File: src/rtl/param_password_lock.sv
// Parametrised password lock: edge-qualified entry, timed lockout after repeated failures,
// auto-relock from UNLOCKED, and password change allowed only while unlocked.
module param_password_lock #(
  parameter int unsigned      PWD_W          = 16,
  parameter logic [PWD_W-1:0] DEFAULT_PWD    = PWD_W'(1234),
  parameter int unsigned      MAX_ATTEMPTS   = 3,
  parameter int unsigned      LOCKOUT_CYCLES = 64,
  parameter int unsigned      RELOCK_CYCLES  = 32
) (
  input  logic                                clk,
  input  logic                                rst,
  input  logic [PWD_W-1:0]                    password_input,
  input  logic                                enter,
  input  logic                                reset_pwd,
  input  logic                                relock,
  output logic                                locked,
  output logic                                lockout,
  output logic [$clog2(MAX_ATTEMPTS+1)-1:0]   attempts_left,
  output logic                                fail,
  output logic                                pwd_changed
);

  localparam int unsigned AW   = $clog2(MAX_ATTEMPTS + 1);
  localparam int unsigned TMAX = (LOCKOUT_CYCLES > RELOCK_CYCLES) ? LOCKOUT_CYCLES : RELOCK_CYCLES;
  localparam int unsigned TW   = $clog2(TMAX + 1);

  typedef enum logic [1:0] {
    S_LOCKED   = 2'd0,
    S_UNLOCKED = 2'd1,
    S_LOCKOUT  = 2'd2
  } state_e;

  state_e           state_q, state_d;
  logic [PWD_W-1:0] pwd_q, pwd_d;
  logic [TW-1:0]    timer_q, timer_d;
  logic [AW-1:0]    att_q, att_d;
  logic             enter_prev_q, rp_prev_q;
  logic             locked_q, locked_d;
  logic             lockout_q, lockout_d;
  logic             fail_q, fail_d;
  logic             chg_q, chg_d;

  logic enter_evt, rp_evt, match;

  assign enter_evt = enter & ~enter_prev_q;
  assign rp_evt    = reset_pwd & ~rp_prev_q;
  assign match     = (password_input == pwd_q);

  // Next-state and next-output logic; the shared timer serves both lockout and relock.
  always_comb begin
    state_d = state_q;
    pwd_d   = pwd_q;
    timer_d = timer_q;
    att_d   = att_q;
    fail_d  = 1'b0;
    chg_d   = 1'b0;

    case (state_q)
      S_LOCKED: begin
        if (enter_evt) begin
          if (match) begin
            state_d = S_UNLOCKED;
            att_d   = AW'(MAX_ATTEMPTS);
            timer_d = TW'(RELOCK_CYCLES);
          end else begin
            fail_d = 1'b1;
            if (att_q <= AW'(1)) begin
              state_d = S_LOCKOUT;
              att_d   = '0;
              timer_d = TW'(LOCKOUT_CYCLES);
            end else begin
              att_d = att_q - AW'(1);
            end
          end
        end
      end

      S_LOCKOUT: begin
        if (timer_q <= TW'(1)) begin
          state_d = S_LOCKED;
          att_d   = AW'(MAX_ATTEMPTS);
          timer_d = '0;
        end else begin
          timer_d = timer_q - TW'(1);
        end
      end

      S_UNLOCKED: begin
        if (rp_evt) begin
          pwd_d   = password_input;
          chg_d   = 1'b1;
          state_d = S_LOCKED;
          timer_d = '0;
        end else if (relock) begin
          state_d = S_LOCKED;
          timer_d = '0;
        end else if (enter_evt && match) begin
          timer_d = TW'(RELOCK_CYCLES);
        end else if (RELOCK_CYCLES != 0) begin
          if (timer_q <= TW'(1)) begin
            state_d = S_LOCKED;
            timer_d = '0;
          end else begin
            timer_d = timer_q - TW'(1);
          end
        end
      end

      default: begin
        state_d = S_LOCKED;
        timer_d = '0;
        att_d   = AW'(MAX_ATTEMPTS);
      end
    endcase

    locked_d  = (state_d != S_UNLOCKED);
    lockout_d = (state_d == S_LOCKOUT);
  end

  always_ff @(posedge clk or posedge rst) begin
    if (rst) begin
      state_q      <= S_LOCKED;
      pwd_q        <= DEFAULT_PWD;
      timer_q      <= '0;
      att_q        <= AW'(MAX_ATTEMPTS);
      enter_prev_q <= 1'b0;
      rp_prev_q    <= 1'b0;
      locked_q     <= 1'b1;
      lockout_q    <= 1'b0;
      fail_q       <= 1'b0;
      chg_q        <= 1'b0;
    end else begin
      state_q      <= state_d;
      pwd_q        <= pwd_d;
      timer_q      <= timer_d;
      att_q        <= att_d;
      enter_prev_q <= enter;
      rp_prev_q    <= reset_pwd;
      locked_q     <= locked_d;
      lockout_q    <= lockout_d;
      fail_q       <= fail_d;
      chg_q        <= chg_d;
    end
  end

  assign locked        = locked_q;
  assign lockout       = lockout_q;
  assign attempts_left = att_q;
  assign fail          = fail_q;
  assign pwd_changed   = chg_q;

endmodule

File: config.mk
export PLATFORM = ihp-sg13g2
export DESIGN_NAME = param_password_lock
export DESIGN_NICKNAME = d
export VERILOG_FILES = /design/src/rtl/param_password_lock.sv
export SDC_FILE = /design/constraint.sdc
export NUM_CORES = 1
export LEC_CHECK = 0
export BUFFER_PORTS_ARGS = -buffer_cell sg13g2_buf_1
export CORE_MARGIN = 35
export CORE_UTILIZATION = 40
export CTS_CLUSTER_DIAMETER = 50
export CTS_CLUSTER_SIZE = 6
export DETAILED_ROUTE_END_ITERATION = 8
export GPL_TIMING_DRIVEN = 0
export PLACE_DENSITY = 0.63
export SYNTH_ARGS = -nofsm -noshare
export SYNTH_HDL_FRONTEND = slang
export SYNTH_SLANG_ARGS = --single-unit
export TNS_END_PERCENT = 20
File: constraint.sdc
create_clock -name clk -period 1.4 [get_ports clk]
set_clock_uncertainty 0.15 [all_clocks]
set_input_delay 0.28 -clock clk [delete_from_list [all_inputs] [get_ports clk]]
set_output_delay 0.28 -clock clk [all_outputs]
set_load 0.02 [all_outputs]
Yosys cells after proc, flatten, opt, wreduce, memory -nomap -nowiden
Cells that the tools add are included.
W data, S select, Z words.

operators by class
  add/sub/neg operators = 2
  $lt $le $gt $ge = 2
  equal/unequal tests = 8
  muxes and demuxes = 26
  bitwise logic cells = 5
  reductions and logical operators = 5

operators by type and width
  kind                   number
  $mux W7                7
  $mux W2                11
  $pmux W7 S3            1
  $eq A16 B16 Y1         1
  $pmux W2 S3            2
  $le A7 B1 Y1 const B   1
  $sub A7 B1 Y7 const B  1
  $mux W1                5
  $eq A2 B2 Y1 const B   2
  $ne A2 B2 Y1 const B   2
  $reduce_and A2 Y1      2
  $ne A3 B3 Y1 const B   1
  $not A1 Y1             3
  $reduce_and A3 Y1      1
  $and A1 B1 Y1          2
  $eq A2 B1 Y1 const B   1
  $le A2 B1 Y1 const B   1
  $logic_not A2 Y1       1
  $ne A2 B1 Y1 const B   1
  $sub A2 B1 Y2 const B  1
  $logic_and A1 B1 Y1    1

storage, ports and cells
  register bits after elaboration = 33
  input bits = 21
  output and inout bits = 6
  logic and storage cells = 58

Depth between registers and ports, before layout
Gate-level depths: netlist of run 1.

  word-level depth = 8
  depth in mapped cells = 6
  gate-level depth less buffers = 6

Least setup slack after synthesis of run 1
No wires, ideal clock.

  kind = input port to flip-flop
  start point = input port password_input[6]
  end point = register timer_q[5]
  data arrival time = 1.120 ns
  required time = 1.131 ns
  path slack = 0.011 ns
  cell stages on the path = 6
  path buffers = 0
  cell sequence = xor2_1 nand4_1 nor4_2 o21ai_1 nand2b_1 a21o_1

on the way
  cells in the longest elaborated chain, start to end = 6
  elaborated cells between the ends (all ways) = 10
  classes of those cells = 2 x eq/ne; 6 x mux; 2 x reduce/logical

RTL lines
  element               RTL line  source
  start, declared       12        input logic [PWD_W-1:0] password_input,
  $eq A16 B16 Y1 *      47        assign match = (password_input == pwd_q);
  $logic_and A1 B1 Y1   97        end else if (enter_evt && match) begin
  $mux W7               97
  $mux W7               94        end else if (relock) begin
  $mux W7               89        if (rp_evt) begin
  $pmux W7 S3           58        case (state_q)
  end signal, assigned  135       timer_q <= timer_d;
  end, declared         35        logic [TW-1:0] timer_q, timer_d;

Mark *: on every way between the ends. The rest lies on a longest branch, timed or not. The select of a mux whose other input is x is not followed.
A chain may end at the register's enable or synchronous reset.

Final worst setup path of run 1
  start point = register pwd_q[6]
  end point = register timer_q[5]

on the way
  cells in the longest elaborated chain, start to end = 6
  elaborated cells between the ends (all ways) = 10
  classes of those cells = 2 x eq/ne; 6 x mux; 2 x reduce/logical

RTL lines
  element                 RTL line  source
  start, declared         34        logic [PWD_W-1:0] pwd_q, pwd_d;
  start signal, assigned  134       pwd_q <= pwd_d;
  $eq A16 B16 Y1 *        47
  $logic_and A1 B1 Y1     97
  $mux W7                 97
  $mux W7                 94
  $mux W7                 89
  $pmux W7 S3             58

Marked as above.

==> results.json, run 1 <==
{
  "synth_area_leaders": "dfrbpq_1, mux2_1, xnor2_1",
  "finalNonFillerCells": 197,
  "start_kind": "flip-flop",
  "routed_wl_mm": 5.056,
  "pin_count": 27,
  "rr_worst_depth": 7,
  "syn_area_um2": 2838,
  "fillers": 381,
  "yosysWarningCount": 1,
  "grt_remaining_overflow": 0,
  "finish.utilization": 0.4958,
  "drive_above_1_share": 0.1218,
  "gp_congestion": 0.5036,
  "hold_class": "input port to flip-flop",
  "drt_iter0_markers": 73,
  "p_per_area_nw_per_um2": 774.8,
  "synth-main-ff-cell": "dfrbpq_1",
  "start_util": 0.4256,
  "clkTransAtPathRegs_ns": 0.04,
  "synth_compound_area_frac": 0.09908,
  "grt_pass1_vias": 1261,
  "n_tap_cell": 0,
  "fin_nets": 220,
  "grt_start_max_net_pins": 9,
  "drv_cap": 0,
  "synth_comb_area_leader": "simple AND/OR/NAND/NOR gates",
  "rows": 21,
  "worst_setup_path_end_kind": "flip-flop",
  "relSlewSlack": 0.9070,
  "fmax_mhz": 736.8,
  "slowest_delay_ns": 0.19,
  "crit_chain": "xor2_1 -> nand4_1 -> nor4_2 -> buf_2 -> o21ai_1 -> nand2b_1 -> a21o_1",
  "finalCritPeriodShare": 0.9695,
  "cts_sinks": 32,
  "antenna_found_initial": 0,
  "arrival_ns": 1.31,
  "wl_metal2_mm": 2.555,
  "numPlacedInstances": 181,
  "holdPathEnd": "pwd_q[4]",
  "drc": 0,
  "ir_drop_mv": 6.251,
  "grt_pass1_wl_mm": 7.761,
  "hpwl_mm": 3.925,
  "synthSimpleGateAreaFrac": 0.1643,
  "worstMarginPinSlew_ns": 0.2333,
  "hold_violations": 0,
  "syn-num-nets": 168,
  "viasPerCell": 5.980,
  "synth_top_area_share": 0.5524,
  "crit_slowest_cell": "dfrbpq_2",
  "cts_root_buffer": "buf_4",
  "cts_tree": "built",
  "p_leak_uw": 0.2288,
  "yosysMostFrequentCell": "dfrbpq_1",
  "dieArea_um2": 23790,
  "avgRoutedWirePerCell_um": 25.66,
  "wl_metal3_mm": 2.465,
  "period_needed_ns": 1.357,
  "dr_wl_metal4_um": 36,
  "status": "finished clean",
  "synth_xor_area_frac": 0.08184,
  "setup_viol": 0,
  "r2r_setup_slack_ns": 0.04,
  "hold_depth": 2,
  "cts_buffer_depth": 2,
  "synth_area_per_cell_um2": 19.30,
  "port_buffers": 26,
  "clk_latency_ns": 0.22,
  "yosysSeqAreaShare": 0.5524,
  "r2r_start": "pwd_q[6]",
  "fanout_violations": 0,
  "worst-setup-path-type": "flip-flop to flip-flop",
  "die_h_um": 154.2,
  "synth_seq_cells": 32,
  "cts_buffers": 9,
  "synth_cells": 147,
  "htree_levels": 3,
  "n_antenna_cell": 0,
  "dr_total_vias": 1178,
  "core_um2": 6668,
  "crit_fanout": 5,
  "slew_viol_final": 0,
  "required_ns": 1.36,
  "r2r_end": "timer_q[5]",
  "synth_top_area_cell": "dfrbpq_1",
  "grt_use_total": 0.03035,
  "syn_to_final_growth_pct": 16.50,
  "hold_start": "password_input[4]",
  "rsz0062_at_grt": "yes",
  "synth_cell_types": 26,
  "synth_common_cells": "dfrbpq_1, mux2_1, nor2_1, o21ai_1, xnor2_1",
  "ant_nets": 0,
  "first_pass_iters": 4,
  "synthMuxAreaShare": 0.08376,
  "die_x_um": 154.2
}
## sequential cells by signal, summed over array words and instances (netlist names)
signal and cells:
pwd_q 16, timer_q 7, attempts_left 2, enter_prev_q 1, fail 1, locked 1
lockout 1, pwd_changed 1, rp_prev_q 1, state_q 1
## what timing repair did
item / CTS / global route
hold buffers: 1 / 1
endpoints found under the setup margin: 8 / 9
cloned: 0 / 0
resized for setup: 0 / 7
pin swaps: 2 / 5
hold endpoints to repair: 1 / 1
setup buffers: 3 / 2
## layout by cell type, fill, tap and decap left out, types with 2 or more instances in the layout
master | netlist | routed
or2_1 | 2 | 2
nor2b_1 | 2 | 2
xor2_1 | 5 | 5
dfrbpq_2 | 0 | 5
dlygate4sd3_1 | 0 | 2
buf_4 | 0 | 10
nand2b_1 | 8 | 8
nor3_1 | 2 | 2
nand3b_1 | 3 | 3
mux2_1 | 12 | 12
buf_2 | 0 | 3
xnor2_1 | 11 | 11
buf_1 | 2 | 37
nand4_1 | 4 | 4
dfrbpq_1 | 32 | 27
nand2_1 | 9 | 9
nor2_1 | 11 | 11
a21o_1 | 5 | 5
a22oi_1 | 2 | 2
inv_1 | 7 | 7
or4_1 | 2 | 2
o21ai_1 | 11 | 11
nand3_1 | 2 | 2
a21oi_1 | 9 | 9
## through the flow
stage / setup WS [ns] / setup TNS (ns) / hold slack (ns) / area [um2] / total power (uW)
4_1_cts: 0.01223 / 0 / 0.001634 / 3262 / 2565
2_1_floorplan: 0.01124 / 0 / 0.1373 / 2838 / 1949
3_5_place_dp: -0.2978 / -2.071 / 0.1529 / 3084 / 2096
5_1_grt: -0.04699 / -0.2312 / 0.03757 / 3306 / 2682
6_report: 0.04269 / 0 / 0.06256 / 3306 / 2561
3_3_place_gp: -0.2874 / -3.373 / 0.1524 / 3026 / 2068
## layer usage
metal | share of wire | GRT usage | vias to the layer above
Metal1 | - | - | 633
Metal2 | 0.51 | 0.06703 | 537
Metal3 | 0.49 | 0.05533 | 8
Metal5 | 0 | 0 | -
Metal4 | 0.0071 | 0 | 0
## how the worst max path moves through the flow
| stage | start | endpoint | slack, ns |
|---|---|---|---|
| CTS | lockout | timer_q[1] | 0.01 |
| detailed placement | password_input[12] | timer_q[5] | -0.30 |
| global placement | password_input[12] | timer_q[5] | -0.29 |
| global route | pwd_q[6] | timer_q[5] | -0.05 |
| floorplan | password_input[6] | timer_q[5] | 0.01 |
| finish | pwd_q[6] | timer_q[5] | 0.04 |
## area by class of cell
cell class              count  area [um2]  area share
plain buffers               2       14.52    0.004391
multi-input cells         106        1217      0.3683
clock buffers               9       130.6     0.03952
inverters                   7       38.10     0.01153
flip-flops and latches     32        1577      0.4769
repair buffers             41       328.4     0.09934
## power breakdown
group	internal, uW	total, uW	switching, uW
Sequential	1470	1560	94.2
Combinational	263	557	294
Clock	234	444	210
Total	1960	2560	598
## kinds of logic (layout without fill, tap and decap cells)
logic type / count (synthesis) / after routing
and+or+nand+nor: 49 / 49
DFF: 32 / 32
AOI/OAI and AO/OA: 28 / 28
xor gates and xnor gates: 16 / 16
muxes: 13 / 13
buffers and inverters: 9 / 59
## critical path: cells and delay by family (launching register included)
family / cells / cell delay, ns
simple gates: 3 / 0.44
compound gates: 2 / 0.23
flops: 1 / 0.19
buf+inv: 1 / 0.13
xor+xnor: 1 / 0.11
No activity file was read; power rests on OpenSTA's default activity.
==> inputs of run 2 (changes only) <==
Settings changed: ABC_AREA set to 1.
==> run 2 against run 1 <==
  * Critical path depth up 3
  * Sequential share of layout area down 0.43 points
  * Sequential power is 3% lower
  * Clock-buffer cell count did not move
  * Clock power is 2% lower
  * Critical path type is now input port to flip-flop
  * Critical endpoint is now timer_q[6]
  * Largest power group unchanged
  * Highest routed layer unchanged
==> results.json, run 2 <==
{
  "layout_commonest_cell": "buf_1",
  "finalNonFillerCells": 206,
  "finalCritPeriodShare": 0.9619,
  "largest_register_ffs": 16,
  "core_um2": 6744,
  "gp_congestion": 0.4955,
  "drc": 0,
  "fin_nets": 229,
  "busiest_layer": "Metal2",
  "synth_common_cells": "dfrbpq_1, nor2_1, inv_1, nand2_1, xor2_1",
  "start_kind": "input port",
  "crit_slowest_cell": "dlygate4sd3_1",
  "syn_area_um2": 2912,
  "slew_viol_final": 0,
  "grt_start_max_net_pins": 9,
  "required_ns": 1.36,
  "synth_area_per_cell_um2": 17.98,
  "setup_viol": 0,
  "fillers": 394,
  "crit_fanout": 3,
  "yosysMostFrequentCell": "dfrbpq_1",
  "yosysWarningCount": 1,
  "setup_tns_ns": 0,
  "slowest_delay_ns": 0.34,
  "n_antenna_cell": 0,
  "grt_remaining_overflow": 0,
  "port_buffers": 26,
  "cts_setup_buffers": 0,
  "worst_setup_path_end_kind": "flip-flop",
  "relSlewSlack": 0.9107,
  "dieArea_um2": 24130,
  "arrival_ns": 1.30,
  "grt_pass1_wl_mm": 7.862,
  "syn-num-nets": 183,
  "dr_wl_metal4_um": 4,
  "synth_xor_area_frac": 0.1047,
  "pin_count": 27,
  "routed_wl_mm": 5.024,
  "hpwl_mm": 4.117,
  "synth_comb_area_leader": "simple AND/OR/NAND/NOR gates",
  "synth_top_area_share": 0.5383,
  "grt_pass1_vias": 1222,
  "rows": 21,
  "worst-setup-path-type": "input port to flip-flop",
  "hold_violations": 0,
  "wl_metal3_mm": 2.255,
  "final_cell_mix": "buf_1, dfrbpq_1, nor2_1",
  "synth_seq_cells": 32,
  "clk_latency_ns": 0.22,
  "crit_family": "simple AND/OR/NAND/NOR gates",
  "drt_iter0_markers": 37,
  "status": "finished clean",
  "p_per_area_nw_per_um2": 755.2,
  "drv_cap": 0,
  "cts_root_buffer": "buf_4",
  "period_needed_ns": 1.347,
  "synth_cells": 162,
  "grt.metal4_usage": 0,
  "antenna_found_initial": 0,
  "die_h_um": 155.3,
  "start_util": 0.4318,
  "synthMuxAreaShare": 0.06854,
  "rsz0062_at_grt": "no",
  "syn_to_final_growth_pct": 13.89,
  "synth-main-ff-cell": "dfrbpq_1",
  "drive_above_1_share": 0.1602,
  "cts_buffers": 9,
  "synth_top_area_cell": "dfrbpq_1",
  "cts_tree": "built",
  "grt_util_metal2": 0.07495,
  "wl_metal2_mm": 2.764,
  "synth_area_leaders": "dfrbpq_1, mux2_1, xor2_1",
  "synthSimpleGateAreaFrac": 0.1869,
  "yosysSeqAreaShare": 0.5383,
  "worstMarginPinSlew_ns": 0.2240,
  "clkTransAtPathRegs_ns": 0.04,
  "dr_total_vias": 1093,
  "ant_nets": 0,
  "cts_buffer_depth": 2,
  "grt_use_total": 0.03059,
  "crit_chain": "dlygate4sd3_1 -> buf_1 -> nor2b_1 -> nand3_1 -> nand2_1 -> nand2_2 -> nand2_2 -> nand2_2 -> nand2_2 -> nand2_2",
  "cts_sinks": 32,
  "numPlacedInstances": 195,
  "synth_cell_types": 23,
  "viasPerCell": 5.306,
  "htree_levels": 3,
  "critPathBufInv": 2,
  "fanout_violations": 0,
  "crit_top_cell": "nand2_2",
  "fmax_mhz": 742.5,
  "p_leak_uw": 0.2288,
  "first_pass_iters": 4,
  "top_register": "pwd_q",
  "synth_compound_area_frac": 0.06167,
  "use_metal3": 0.04990,
  "avgRoutedWirePerCell_um": 24.39,
  "n_tap_cell": 0,
  "hold_class": "input port to flip-flop",
  "die_x_um": 155.3,
  "ir_drop_mv": 4.305
}
==> run 2: cell count changes after synthesis, sizes merged, moves of 4 or more <==
cell / delta
a21o: -4
inv: +9
nand2: +13
nand2b: -8
nor2: +15
xor2: +8
==> run 2: where the power goes <==
| group | switching [uW] | internal, uW | total [uW] |
|---|---|---|---|
| clock network | 200 | 234 | 435 |
| logic | 330 | 227 | 556 |
| registers | 79.5 | 1430 | 1510 |
==> run 2: cells by family (layout without fill, tap and decap cells) <==
family / after synthesis / in the layout
and+or+nand+nor: 61 / 61
DFF: 32 / 32
xor gates and xnor gates: 21 / 21
buffers and inverters: 19 / 63
AOI/OAI and AO/OA: 18 / 18
muxes: 11 / 11
==> run 2: metal layers <==
metal   share of wire  vias to the layer above
Metal5              0                        -
Metal4        0.00080                        0
Metal3           0.45                        4
Metal2           0.55                      458
Metal1              -                      631
==> run 2: metrics by stage <==
step	cell area, um2	hold WS, ns	power (uW)	worst slack [ns]	utilization
final	3317	0.06951	2505	0.05327	0.4918
after global routing	3317	0.05184	2628	0.009171	0.4918
after CTS	3315	0.06312	2532	0.006836	0.4915
after detailed placement	3152	0.1451	2085	-0.1489	0.4673
after global placement	3101	0.1398	2063	-0.04526	0.4598
after floorplan	2912	0.1295	1947	0.2077	-
==> run 2: worst paths after layout <==
| path | from | to | slack, ns | cells after the start |
|---|---|---|---|---|
| max | enter | timer_q[6] | 0.05 | 10 |
| min | password_input[10] | pwd_q[10] | 0.07 | 2 |
| max reg2reg | state_q[0] | pwd_q[11] | 0.13 | 7 |
| min reg2reg | timer_q[6] | timer_q[6] | 0.15 | 2 |
| max in group asynchronous | rst | fail | 0.55 | 4 |
| min in group asynchronous | rst | pwd_q[6] | 0.25 | 3 |
==> run 2: final cells by class <==
cell class              instances  area (um2)  area share
inverters                      16       90.72     0.02735
multi-input cells             111        1228      0.3704
plain buffers                   3       25.40    0.007659
clock buffers                   9       130.6     0.03939
repair buffers                 35       274.0     0.08260
flip-flops and latches         32        1568      0.4726
==> run 2: what timing repair did <==
action                                  4_1_cts  5_1_grt
hold buffers                                  2        0
endpoints found under the hold margin         2        0
endpoints found under the setup margin        0        8
gates resized for setup                       0        1
